**src/rtl/nn_pkg.sv**
```systemverilog
// nn_pkg
// Shared definitions for the neural-network datapath blocks: fixed-point
// format constants, default operand widths and the neuron control states.
// No ports; imported by nn_mac_unit and output_neuron.
package nn_pkg;

  // Fractional bit counts of the fixed-point formats in use.
  localparam int FRAC_H   = 7;   // hidden activation, unsigned Q3.7
  localparam int FRAC_W   = 7;   // weight, signed Q1.7
  localparam int FRAC_ACC = 14;  // accumulator, signed Q6.14

  // Default geometry of the output neuron.
  localparam int DEF_N_IN  = 4;
  localparam int DEF_HW    = 10;
  localparam int DEF_WW    = 8;
  localparam int DEF_ACC_W = 21;

  typedef enum logic [1:0] {
    IDLE = 2'd0,
    MAC  = 2'd1,
    DONE = 2'd2
  } neuron_state_t;

endpackage

```
**src/rtl/nn_mac_unit.sv**
```systemverilog
// nn_mac_unit
// Combinational multiply-accumulate step: sum = acc + sext(zext(h) * w).
// The activation is unsigned and the weight signed, so the activation gets
// one leading zero bit before a signed multiply, giving an exact
// (HW+WW+1)-bit signed product that is sign-extended into the accumulator.
// Ports:
//   acc_i  in  ACC_W  signed running sum
//   h_i    in  HW     unsigned activation
//   w_i    in  WW     signed weight
//   sum_o  out ACC_W  signed acc_i + product
module nn_mac_unit
  import nn_pkg::*;
#(
  parameter int HW    = DEF_HW,
  parameter int WW    = DEF_WW,
  parameter int ACC_W = DEF_ACC_W
) (
  input  logic signed [ACC_W-1:0] acc_i,
  input  logic        [HW-1:0]    h_i,
  input  logic signed [WW-1:0]    w_i,
  output logic signed [ACC_W-1:0] sum_o
);

  logic signed [HW:0]       h_ext_s;
  logic signed [HW+WW:0]    prod_s;
  logic signed [ACC_W-1:0]  prod_ext_s;

  // Zero-extend so the activation is never read as negative.
  assign h_ext_s    = $signed({1'b0, h_i});
  assign prod_s     = h_ext_s * w_i;
  assign prod_ext_s = ACC_W'(prod_s);
  assign sum_o      = acc_i + prod_ext_s;

endmodule

```
**src/rtl/output_neuron.sv**
```systemverilog
// output_neuron
// Sequential output-layer neuron. On start it snapshots the hidden-layer
// activations, weights and threshold, loads the bias into the accumulator,
// then performs one multiply-accumulate per clock. After the last term it
// latches the sum and the class decision (sum > threshold, signed) and
// pulses done for one cycle.
// Ports:
//   clk_i     in   1          rising-edge clock
//   rst_i     in   1          asynchronous active-high reset
//   start_i   in   1          start request, sampled only when idle
//   h_i       in   N_IN*HW    packed unsigned activations, element k at [k*HW +: HW]
//   w_i       in   N_IN*WW    packed signed weights, element k at [k*WW +: WW]
//   bias_i    in   ACC_W      signed bias, Q6.14
//   thresh_i  in   ACC_W      signed decision threshold, Q6.14
//   busy_o    out  1          high while computing and during the done cycle
//   done_o    out  1          one-cycle completion pulse
//   sum_o     out  ACC_W      signed result of the last completed computation
//   class_o   out  1          1 when sum_o > threshold, latched at completion
module output_neuron
  import nn_pkg::*;
#(
  parameter int N_IN  = DEF_N_IN,
  parameter int HW    = DEF_HW,
  parameter int WW    = DEF_WW,
  parameter int ACC_W = DEF_ACC_W
) (
  input  logic               clk_i,
  input  logic               rst_i,
  input  logic               start_i,
  input  logic [N_IN*HW-1:0] h_i,
  input  logic [N_IN*WW-1:0] w_i,
  input  logic [ACC_W-1:0]   bias_i,
  input  logic [ACC_W-1:0]   thresh_i,
  output logic               busy_o,
  output logic               done_o,
  output logic [ACC_W-1:0]   sum_o,
  output logic               class_o
);

  localparam int IDX_W = (N_IN > 1) ? $clog2(N_IN) : 1;

  // The accumulator must hold the full product plus the growth from
  // summing N_IN terms; the bias is expected to stay within half range.
  if (ACC_W < HW + WW + 1 + $clog2(N_IN)) begin : g_acc_w_check
    $error("output_neuron: ACC_W too small for HW, WW and N_IN");
  end

  neuron_state_t            state_r;
  logic [IDX_W-1:0]         idx_r;
  logic signed [ACC_W-1:0]  acc_r;
  logic signed [ACC_W-1:0]  thresh_r;
  logic [HW-1:0]            h_r [N_IN];
  logic signed [WW-1:0]     w_r [N_IN];
  logic                     busy_r;
  logic                     done_r;
  logic signed [ACC_W-1:0]  sum_r;
  logic                     class_r;
  logic signed [ACC_W-1:0]  mac_sum_s;
  logic                     last_s;

  nn_mac_unit #(
    .HW    (HW),
    .WW    (WW),
    .ACC_W (ACC_W)
  ) u_mac (
    .acc_i (acc_r),
    .h_i   (h_r[idx_r]),
    .w_i   (w_r[idx_r]),
    .sum_o (mac_sum_s)
  );

  assign last_s = (idx_r == IDX_W'(N_IN - 1));

  // Control FSM, operand snapshot, accumulator and registered outputs.
  always_ff @(posedge clk_i or posedge rst_i) begin
    if (rst_i) begin
      state_r  <= IDLE;
      idx_r    <= '0;
      acc_r    <= '0;
      thresh_r <= '0;
      for (int k = 0; k < N_IN; k++) begin
        h_r[k] <= '0;
        w_r[k] <= '0;
      end
      busy_r   <= 1'b0;
      done_r   <= 1'b0;
      sum_r    <= '0;
      class_r  <= 1'b0;
    end else begin
      case (state_r)
        IDLE: begin
          done_r <= 1'b0;
          if (start_i) begin
            // Snapshot operands so later input changes cannot disturb the run.
            for (int k = 0; k < N_IN; k++) begin
              h_r[k] <= h_i[k*HW +: HW];
              w_r[k] <= $signed(w_i[k*WW +: WW]);
            end
            thresh_r <= $signed(thresh_i);
            acc_r    <= $signed(bias_i);
            idx_r    <= '0;
            busy_r   <= 1'b1;
            state_r  <= MAC;
          end else begin
            busy_r <= 1'b0;
          end
        end
        MAC: begin
          acc_r <= mac_sum_s;
          if (last_s) begin
            // Last term: publish the full sum and the decision together.
            sum_r   <= mac_sum_s;
            class_r <= (mac_sum_s > thresh_r);
            done_r  <= 1'b1;
            idx_r   <= '0;
            state_r <= DONE;
          end else begin
            idx_r <= idx_r + IDX_W'(1);
          end
        end
        DONE: begin
          done_r  <= 1'b0;
          busy_r  <= 1'b0;
          state_r <= IDLE;
        end
        default: begin
          done_r  <= 1'b0;
          busy_r  <= 1'b0;
          idx_r   <= '0;
          state_r <= IDLE;
        end
      endcase
    end
  end

  assign busy_o  = busy_r;
  assign done_o  = done_r;
  assign sum_o   = sum_r;
  assign class_o = class_r;

endmodule

```
**config.mk**
```make
export PLATFORM = asap7
export DESIGN_NAME = output_neuron
export DESIGN_NICKNAME = d
export VERILOG_FILES = /design/src/rtl/nn_pkg.sv /design/src/rtl/nn_mac_unit.sv /design/src/rtl/output_neuron.sv
export SDC_FILE = /design/constraint.sdc
export NUM_CORES = 1
export LEC_CHECK = 0
export ABC_AREA = 1
export BUFFER_PORTS_ARGS = -buffer_cell BUFx2_ASAP7_75t_R
export CAP_MARGIN = 15
export CORE_MARGIN = 1
export CORE_UTILIZATION = 43
export CORNER = WC
export DETAILED_ROUTE_END_ITERATION = 6
export PLACE_DENSITY = 0.66
export SLEW_MARGIN = 10
export SYNTH_ARGS = -nofsm -noshare
export SYNTH_HDL_FRONTEND = slang
export SYNTH_SLANG_ARGS = --single-unit
```
**constraint.sdc**
```tcl
# times in ps, capacitances in fF
create_clock -name clk_i -period 1480 [get_ports clk_i]
set_clock_uncertainty 20 [all_clocks]
set_input_delay 222 -clock clk_i [delete_from_list [all_inputs] [get_ports clk_i]]
set_output_delay 222 -clock clk_i [all_outputs]
set_load 10 [all_outputs]
```
---- Yosys cells after proc, flatten, opt, wreduce, memory -nomap -nowiden ----
Cells that the tools add are included.
storage, ports and cells
  register bits after elaboration ......... 142
  input bits .............................. 117
operators by class
  magnitude comparators ................... 2
  multipliers ............................. 1
  reductions and logical operators ........ 7
  $add $sub $neg .......................... 2
  mux-type cells .......................... 18
  equal/unequal tests ..................... 5
  bitwise gates (word level) .............. 2
operator list
  cell                 count
  $pmux 21 s2          1
  $add 21x19->21       1
  $gt 21x21->1         1
  $mux 21              1
  $bmux 10 s2          1
  $mux 10              2
  $mul 11x8->19        1
  $bmux 8 s2           1
  $mux 8               2
  $reduce_and 2->1     5
  $mux 2               4
  $pmux 2 s3           1
  $eq 2x2->1 const B   2
  $ne 2x2->1 const B   2
  $pmux 2 s2           1
  $ge 3x3->1 const B   1
  $mux 1               3
  $not 2->3            1
  $add 2x1->2 const B  1
  $eq 2x1->1 const B   1
  $logic_not 2->1      1
  $pmux 1 s2           1
  $reduce_bool 2->1    1
  $not 1->1            1

---- Longest topological paths before layout ----
Gate-level depths: netlist of the first run.
  depth in word-level cells ............... 7
  gate-level depth with buffers ........... 38

---- By module ----
A second synthesis of the first run with hierarchy kept.
second synthesis, totals
  cells, all modules ...................... 1289
  area, all modules ....................... 162.421 sq um
by module, submodules not included
  module         sequential area each (sq um)  times used  cells each  area an instance (sq um)
  output_neuron  53.829                        1           758         107.571
  nn_mac_unit    0.000                         1           531         54.850

---- Worst setup path before layout of the first run ----
Ideal clock, no wire load.
  kind .................................... register to register
  start point ............................. register idx_r[0]
  end point ............................... register class_r (netlist: class_o)
  slack ................................... -17.3 ps
  setup time .............................. 38.5 ps
  arrival ................................. 1438.8 ps
  cell stages (with the launch flop) ...... 36
  clock period less this slack ............ 1497.3 ps
  path buffers ............................ 5
  cells stage by stage .................... DFFASRHQNx1 -> BUFx12f -> BUFx3 -> BUFx2 -> BUFx2 -> AO21x1 -> AO21x1 -> AND2x2 -> BUFx2 -> NOR2x1 -> FAx1 -> INVx1 -> FAx1 -> INVx1 -> FAx1 -> INVx1 -> FAx1 -> FAx1 -> XOR2x2 -> OA21x2 -> AOI21x1 -> OAI21x1 -> AOI21x1 -> INVx1 -> AOI21x1 -> INVx1 -> NAND2x1 -> NAND2x1 -> NAND2x1 -> NAND3x1 -> INVx1 -> OAI21x1 -> NAND2x1 -> AOI21x1 -> OAI21x1 -> AOI21x1
between the ends
  cells in the longest elaborated chain, start to end .. 7
RTL lines
  what                                                                   RTL line                                  text
  start, declared                                                        output_neuron.sv:49                       logic [IDX_W-1:0] idx_r;
  start signal, assigned                                                 output_neuron.sv:118                      idx_r <= idx_r + IDX_W'(1);
  $not 2->3 (implied by the code)                                        output_neuron.sv:67, output_neuron.sv:68
  $bmux 10 s2 or $bmux 8 s2 (tied branches)                              output_neuron.sv:67, output_neuron.sv:68
  $mux 10 (implied by the code) or $mux 8 (tied branches) (2 in series)  output_neuron.sv:67, output_neuron.sv:68
  $mul 11x8->19                                                          nn_mac_unit.sv:30                         assign prod_s = h_ext_s * w_i;
  $add 21x19->21                                                         nn_mac_unit.sv:32                         assign sum_o = acc_i + prod_ext_s;
  $gt 21x21->1                                                           output_neuron.sv:113                      class_r <= (mac_sum_s > thresh_r);
  end signal, assigned                                                   output_neuron.sv:113
  end, declared                                                          output_neuron.sv:57                       logic class_r;
Parallel ways exist; a longest one is shown, timed or not. The select of a mux whose other input is x is not followed.
A chain may end at the register's enable or synchronous reset.

---- Worst setup path after layout of the first run ----
Same ends and word-level chain as after synthesis.

==> results of run 1 <==
## layout make-up
cell class                 count  area share (%)
tie                          142            3.24
timing repair buffer         204            8.36
clock inverter                 6           0.281
multi-input combinational    881            50.8
inverter                     192            4.51
clock buffer                  26            2.51
tap                          144            2.19
sequential                   142            28.0
timing repair inverter         1          0.0532
## through the flow
step | util (%) | hold WS [ps]
5_1_grt | 50.6 | 80.2
4_1_cts | 49.3 | 77.7
3_3_place_gp | 47.9 | 77.7
3_5_place_dp | 47.9 | 77.7
6_report | 50.6 | 78.3
2_1_floorplan | - | 71.3
## what timing repair did
action,CTS,global route
pin swaps,0,29
gates resized for setup,1,30
setup endpoints to repair,1,3
setup buffers,0,45
hold buffers,0,0
gates cloned,0,3
## how the worst min path moves through the flow
stage                           endpoint  slack, ps  cells past startpoint
global placement    acc_r[3]$_DFFE_PP0P_         78                      1
finish              acc_r[3]$_DFFE_PP0P_         78                      1
CTS                 acc_r[3]$_DFFE_PP0P_         78                      1
global route        acc_r[3]$_DFFE_PP0P_         80                      1
floorplan           acc_r[3]$_DFFE_PP0P_         71                      1
detailed placement  acc_r[3]$_DFFE_PP0P_         78                      1
## state kept, by name, summed over array words and instances, names as in the netlist
signal and flops:
thresh_r 21, state_r 2, h_r 40, idx_r 2, w_r 32, busy_o 1, class_o 1, done_o 1
sum_o 21, acc_r 21
## logic make-up after synthesis
kind of cell | Yosys count | share of synthesized area, %
AND/OR/NAND/NOR | 435 | 24.8
AO/OA/AOI/OAI | 316 | 20.2
buffers and inverters | 244 | 7.90
flip-flops | 142 | 32.8
adder cells (fa/ha/maj) | 68 | 8.24
XOR/XNOR | 62 | 6.07
other | 1 | 0.0267
## worst max-delay path, delay by kind of cell, from the launching register on
kind | cells | cell delay [ps]
adder cells (fa/ha/maj) | 5 | 436
AO/OA/AOI/OAI | 11 | 300
buffers and inverters | 8 | 243
AND/OR/NAND/NOR | 7 | 203
flip-flops | 1 | 93
XOR/XNOR | 1 | 73
## cells in the final DEF, fill, tap and decap left out, types with 5 or more instances in the layout
cell,count
OA22x2,7
AO22x1,9
NOR2x2,16
AO21x1,156
MAJx2,5
AO221x1,9
NAND2x2,11
NAND3x1,14
INVx1,186
TIEHIx1,142
XOR2x2,54
AND3x1,5
FAx1,63
BUFx3,6
BUFx10,20
BUFx8,5
NOR2x1,238
XNOR2x2,7
BUFx2,189
OAI21x1,69
OR2x2,5
OAI22x1,10
DFFASRHQNx1,142
AOI21x1,42
AND2x2,42
OA21x2,11
NAND2x1,95
## layer usage
metal	wire (microns)	vias up	GRT usage (%)	part of all wire (%)
M1	-	4329	-	-
M2	1320	6378	21.7	38
M3	1780	589	19.2	51
M4	325	77	3.16	9.3
M5	69	0	1.86	2.0
M6	0	0	0	0
M7	0	-	0	0
==> flow_summary.json, run 1 <==
{
  "status": "complete, no violations",
  "dieArea_sq_um": 463,
  "clk_path_buf_depth": 2,
  "cts_root_buf": "BUFx4",
  "diodes": 0,
  "worst_slack_ps": 69.8,
  "cp-startpoint": "idx_r[0]$_DFFE_PP0P_",
  "tritoncts": "built",
  "grt_pass1_wl_mm": 5.46,
  "multi_input_area_sq_um": 97.5,
  "hold_path_class": "reg2reg",
  "ios": 141,
  "io_buffers": 140,
  "synth_most_common_cell": "NOR2x1",
  "grt_pass1_vias": 10700,
  "design_area_sq_um": 192,
  "cp_max_fo": 10,
  "synth_common_cells": "NOR2x1, INVx1, AO21x1",
  "drc": 0,
  "slew_viol_final": 0,
  "dpl.hpwl_mm": 2.73,
  "grtUsageTotal_pct": 9.39,
  "place_ws_ps": 2.87,
  "r2r-start": "idx_r[0]$_DFFE_PP0P_",
  "rr_worst_depth": 32,
  "drv_cap": 0,
  "dpl_cell_area_sq_um": 182,
  "arrival_ps": 1485,
  "worst_pin_slew_ps": 248,
  "yosysUniqueCellTypes": 37,
  "fmax_mhz": 709,
  "crit_path_max_incr_delay_ps": 123,
  "instances_no_fill": 1738,
  "drt-initial-drc-count": 226,
  "dieHeight_microns": 21.5,
  "yosys.area.top_type": "DFFASRHQNx1",
  "cts_made_buffers": 17,
  "clk_pin_slew_ps": 23,
  "slew_headroom_pct": 22.5,
  "drive_gt1_share_pct": 25.2,
  "syn_area_sq_um": 164,
  "cts_max_level": 4,
  "cp.required_ps": 1555,
  "cp_slowest_cell": "FAx1",
  "avgSynthCellArea_sq_um": 0.129,
  "crit_top_cell": "INVx1",
  "rows": 72,
  "synth_seq_area_share_pct": 32.8,
  "nets": 1761,
  "clkSinkCount": 142,
  "path_class": "reg2reg",
  "n_fill_cell": 2034,
  "placed_cells": 1658,
  "crit_path_end_kind": "flop",
  "clk_latency_ps": 132,
  "drt_first_pass_iters": 4,
  "synth-seq-cells": 142,
  "rrSetupSlack_ps": 70,
  "final_hold_viol_count": 0,
  "grt_max_degree": 76,
  "drt-wirelength-per-cell_microns": 2.01,
  "syn_to_final_growth_pct": 17.0,
  "gp_congestion": 0.562,
  "tns_ps": 0,
  "crit_path_start_kind": "flop",
  "fin_crit_sh_pct": 95.3,
  "grt_overflow_total": 0,
  "synth_warnings": 1,
  "setup_viol_count_final": 0,
  "core_sq_um": 379,
  "antenna_left": 0,
  "finalCriticalPeriod_ps": 1410,
  "synth_area_leaders": "DFFASRHQNx1, NOR2x1, AO21x1",
  "fp.dieW_microns": 21.5,
  "start_util_pct": 43.3,
  "synth-main-ff-cell": "DFFASRHQNx1",
  "synth.top_cell.area_share_pct": 32.8,
  "min_from": "acc_r[3]$_DFFE_PP0P_",
  "reg2reg_to": "class_o$_DFFE_PP0P_",
  "vias": 11400,
  "async_reset_ff_share_pct": 100,
  "rsz0062_at_grt": "true",
  "netlist_instances": 1268,
  "viasPerCell": 6.54,
  "regArea_sq_um": 53.8,
  "setup.worst_path.end": "class_o$_DFFE_PP0P_",
  "routed_wirelength_mm": 3.50
}
Power of run 1 is not shown: default switching activity piles up to over one toggle a cycle in this logic, so the estimate is an artifact.
==> run 2, diff against run 1 <==
--- a/config.mk
+++ b/config.mk
@@ -8,7 +8,6 @@
 export ABC_AREA = 1
 export BUFFER_PORTS_ARGS = -buffer_cell BUFx2_ASAP7_75t_R
 export CAP_MARGIN = 15
-export CORE_MARGIN = 1
 export CORE_UTILIZATION = 43
 export CORNER = WC
 export DETAILED_ROUTE_END_ITERATION = 6
@@ -16,4 +15,6 @@
 export SLEW_MARGIN = 10
 export SYNTH_ARGS = -nofsm -noshare
 export SYNTH_HDL_FRONTEND = slang
+export SYNTH_HIERARCHICAL = 1
+export SYNTH_MINIMUM_KEEP_SIZE = 0
 export SYNTH_SLANG_ARGS = --single-unit
==> run 2 against run 1 <==
  * Cell count decreased by 1.6%
  * Clock-buffer cell count decreased by 7
  * Fmax decreased by 2.8%
  * Hold slack got worse by 12 ps
  * Via count decreased by 1.0%
  * Cell area decreased by 2.6%
  * Critical path depth increased by 1
  * Die area decreased by 0.86%
  * Synthesized cell count increased by 1.7%
  * Highest routed layer unchanged
==> flow_summary.json, run 2 <==
{
  "status": "complete, no violations",
  "clk_path_buf_depth": 2,
  "tritoncts": "built",
  "layout_common_cells": "AO21x1, INVx1, BUFx2",
  "grt_pass1_wl_mm": 5.43,
  "path_class": "reg2reg",
  "synth_warnings": 33,
  "cts_made_buffers": 17,
  "rows": 71,
  "drt-wirelength-per-cell_microns": 2.01,
  "fp.dieW_microns": 21.4,
  "n_fill_cell": 1975,
  "clkSinkCount": 142,
  "synth_seq_area_share_pct": 33.1,
  "start_util_pct": 43.7,
  "fmax_mhz": 689,
  "layout_commonest_cell": "AO21x1",
  "worst_pin_slew_ps": 246,
  "dieHeight_microns": 21.4,
  "vias": 11300,
  "largest_register_ff_count": 40,
  "crit_path_max_incr_delay_ps": 110,
  "cts_root_buf": "BUFx4",
  "fin_crit_sh_pct": 98.0,
  "clk_latency_ps": 131,
  "drc": 0,
  "hold_buffers": 0,
  "slew_viol_final": 0,
  "synth.top_cell.area_share_pct": 33.1,
  "synth-main-ff-cell": "DFFASRHQNx1",
  "synth-seq-cells": 142,
  "crit_top_cell": "NAND2x1",
  "synth-compound-area-share_pct": 18.5,
  "hold_slack_ps": 66.4,
  "antenna_left": 0,
  "core_sq_um": 372,
  "syn_to_final_growth_pct": 15.1,
  "reg.largest.list": "h_r x40, w_r x32",
  "async_reset_ff_share_pct": 100,
  "cp_max_fo": 7,
  "synth_xor_area_share_pct": 6.15,
  "regArea_sq_um": 53.8,
  "dpl.hpwl_mm": 2.73,
  "placed_cells": 1656,
  "synth_comb_area_leader": "simple AND/OR/NAND/NOR gates",
  "nets": 1736,
  "hold_path_class": "reg2reg",
  "grt_pass1_vias": 10400,
  "viasPerCell": 6.58,
  "top_register": "h_r",
  "yosys.area.top_type": "DFFASRHQNx1",
  "clk_pin_slew_ps": 24,
  "drt_first_pass_iters": 5,
  "synth_common_cells": "AO21x1, INVx1, NOR2x1",
  "ios": 141,
  "crit_path_start_kind": "flop",
  "arrival_ps": 1524,
  "dieArea_sq_um": 459,
  "final_hold_viol_count": 0,
  "instances_no_fill": 1711,
  "cp_slowest_cell": "DFFASRHQNx1",
  "routed_wirelength_mm": 3.44,
  "synth_area_leaders": "DFFASRHQNx1, AO21x1, NOR2x1",
  "yosysUniqueCellTypes": 37,
  "drv_cap": 0,
  "setup_viol_count_final": 0,
  "diodes": 0,
  "syn_area_sq_um": 162,
  "cp.required_ps": 1554,
  "synthAdderAreaFrac_pct": 8.24,
  "crit_path_end_kind": "flop",
  "finalCriticalPeriod_ps": 1451,
  "avgSynthCellArea_sq_um": 0.126,
  "synth-simple-area-share_pct": 24.1,
  "drt-initial-drc-count": 248,
  "synth_most_common_cell": "AO21x1",
  "grt_overflow_total": 0,
  "grtUsageTotal_pct": 9.26,
  "grt_max_degree": 73,
  "rsz0062_at_grt": "true",
  "gp_congestion": 0.564,
  "cts_max_level": 4,
  "multi_input_area_sq_um": 93.1,
  "io_buffers": 140,
  "drive_gt1_share_pct": 27.2,
  "slew_headroom_pct": 23.1,
  "netlist_instances": 1289
}
run 2: changes by cell type after synthesis, sizes merged, moves of 8 or more:
cell / change
OA211: +21
AND2: +25
OAI21: -32
OAI22: -8
AOI21: -14
OR3: +39
AO21: +46
XOR2: -9
XNOR2: +9
BUF: +34
NOR2: -85
AO221: -9
run 2: routing by layer:
metal / track usage [%] / up-vias / part of all wire [%] / wire length [microns]
M2: 21.7 / 6309 / 39 / 1350
M7: 0 / - / 0 / 0
M3: 19.0 / 578 / 50 / 1730
M4: 2.48 / 92 / 7.9 / 270
M5: 2.05 / 0 / 2.5 / 87
M6: 0 / 0 / 0 / 0
M1: - / 4277 / - / -
run 2: what timing repair did:
item	CTS	global route
gates cloned	0	3
pin swaps	5	35
setup endpoints to repair	1	1
setup buffers	3	15
gates resized for setup	5	22
run 2: cell type report:
type                    instances  area share (%)
clock buffers                  19            1.99
clock inverters                13           0.921
flip-flops and latches        142            28.8
inverters                     193            4.64
tie cells                     142            3.32
multi-input cells             867            49.8
well taps                     142            2.22
repair buffers                193            8.29
run 2: critical path, delay by kind of cell (launching register included):
family | cells | cell delay, ps
adder cells (fa/ha/maj) | 5 | 377
AND/OR/NAND/NOR | 12 | 389
XOR/XNOR | 2 | 126
flip-flops | 1 | 110
buffers and inverters | 6 | 179
AO/OA/AOI/OAI | 8 | 207
run 2: path summary, 6_finish.rpt:
path / from / end / slack [ps] / cells after the start
worst min register to register: acc_r[19]$_DFFE_PP0P_ / acc_r[19]$_DFFE_PP0P_ / 66 / 1
min in group asynchronous: rst_i / h_r[38]$_DFFE_PP0P_ / 77 / 2
max in group asynchronous: rst_i / acc_r[13]$_DFFE_PP0P_ / 1149 / 4
worst max register to register: idx_r[0]$_DFFE_PP0P_ / class_o$_DFFE_PP0P_ / 29 / 33
worst max-delay path: idx_r[0]$_DFFE_PP0P_ / class_o$_DFFE_PP0P_ / 29 / 33
worst min-delay path: acc_r[19]$_DFFE_PP0P_ / acc_r[19]$_DFFE_PP0P_ / 66 / 1
run 2: logic make-up (layout without fill, tap and decap cells):
group,after synthesis,in the layout
xor+xnor,62,62
other cells,1,142
compound gates,308,308
buf+inv,279,418
fa+ha+maj,67,67
simple gates,430,430
flops,142,142
run 2: per-stage QoR:
step / util, % / setup TNS, ps / area [sq um] / worst slack [ps]
after floorplan: - / -35.8 / 169 / -35.8
final: 50.3 / 0 / 187 / 29.3
after CTS: 49.5 / 0 / 184 / 9.08
after global routing: 50.3 / -32.6 / 187 / -32.6
after global placement: 47.9 / -3.02 / 178 / -3.02
after detailed placement: 47.9 / -45.1 / 178 / -45.1
Power of run 2 is left out for the same reason.
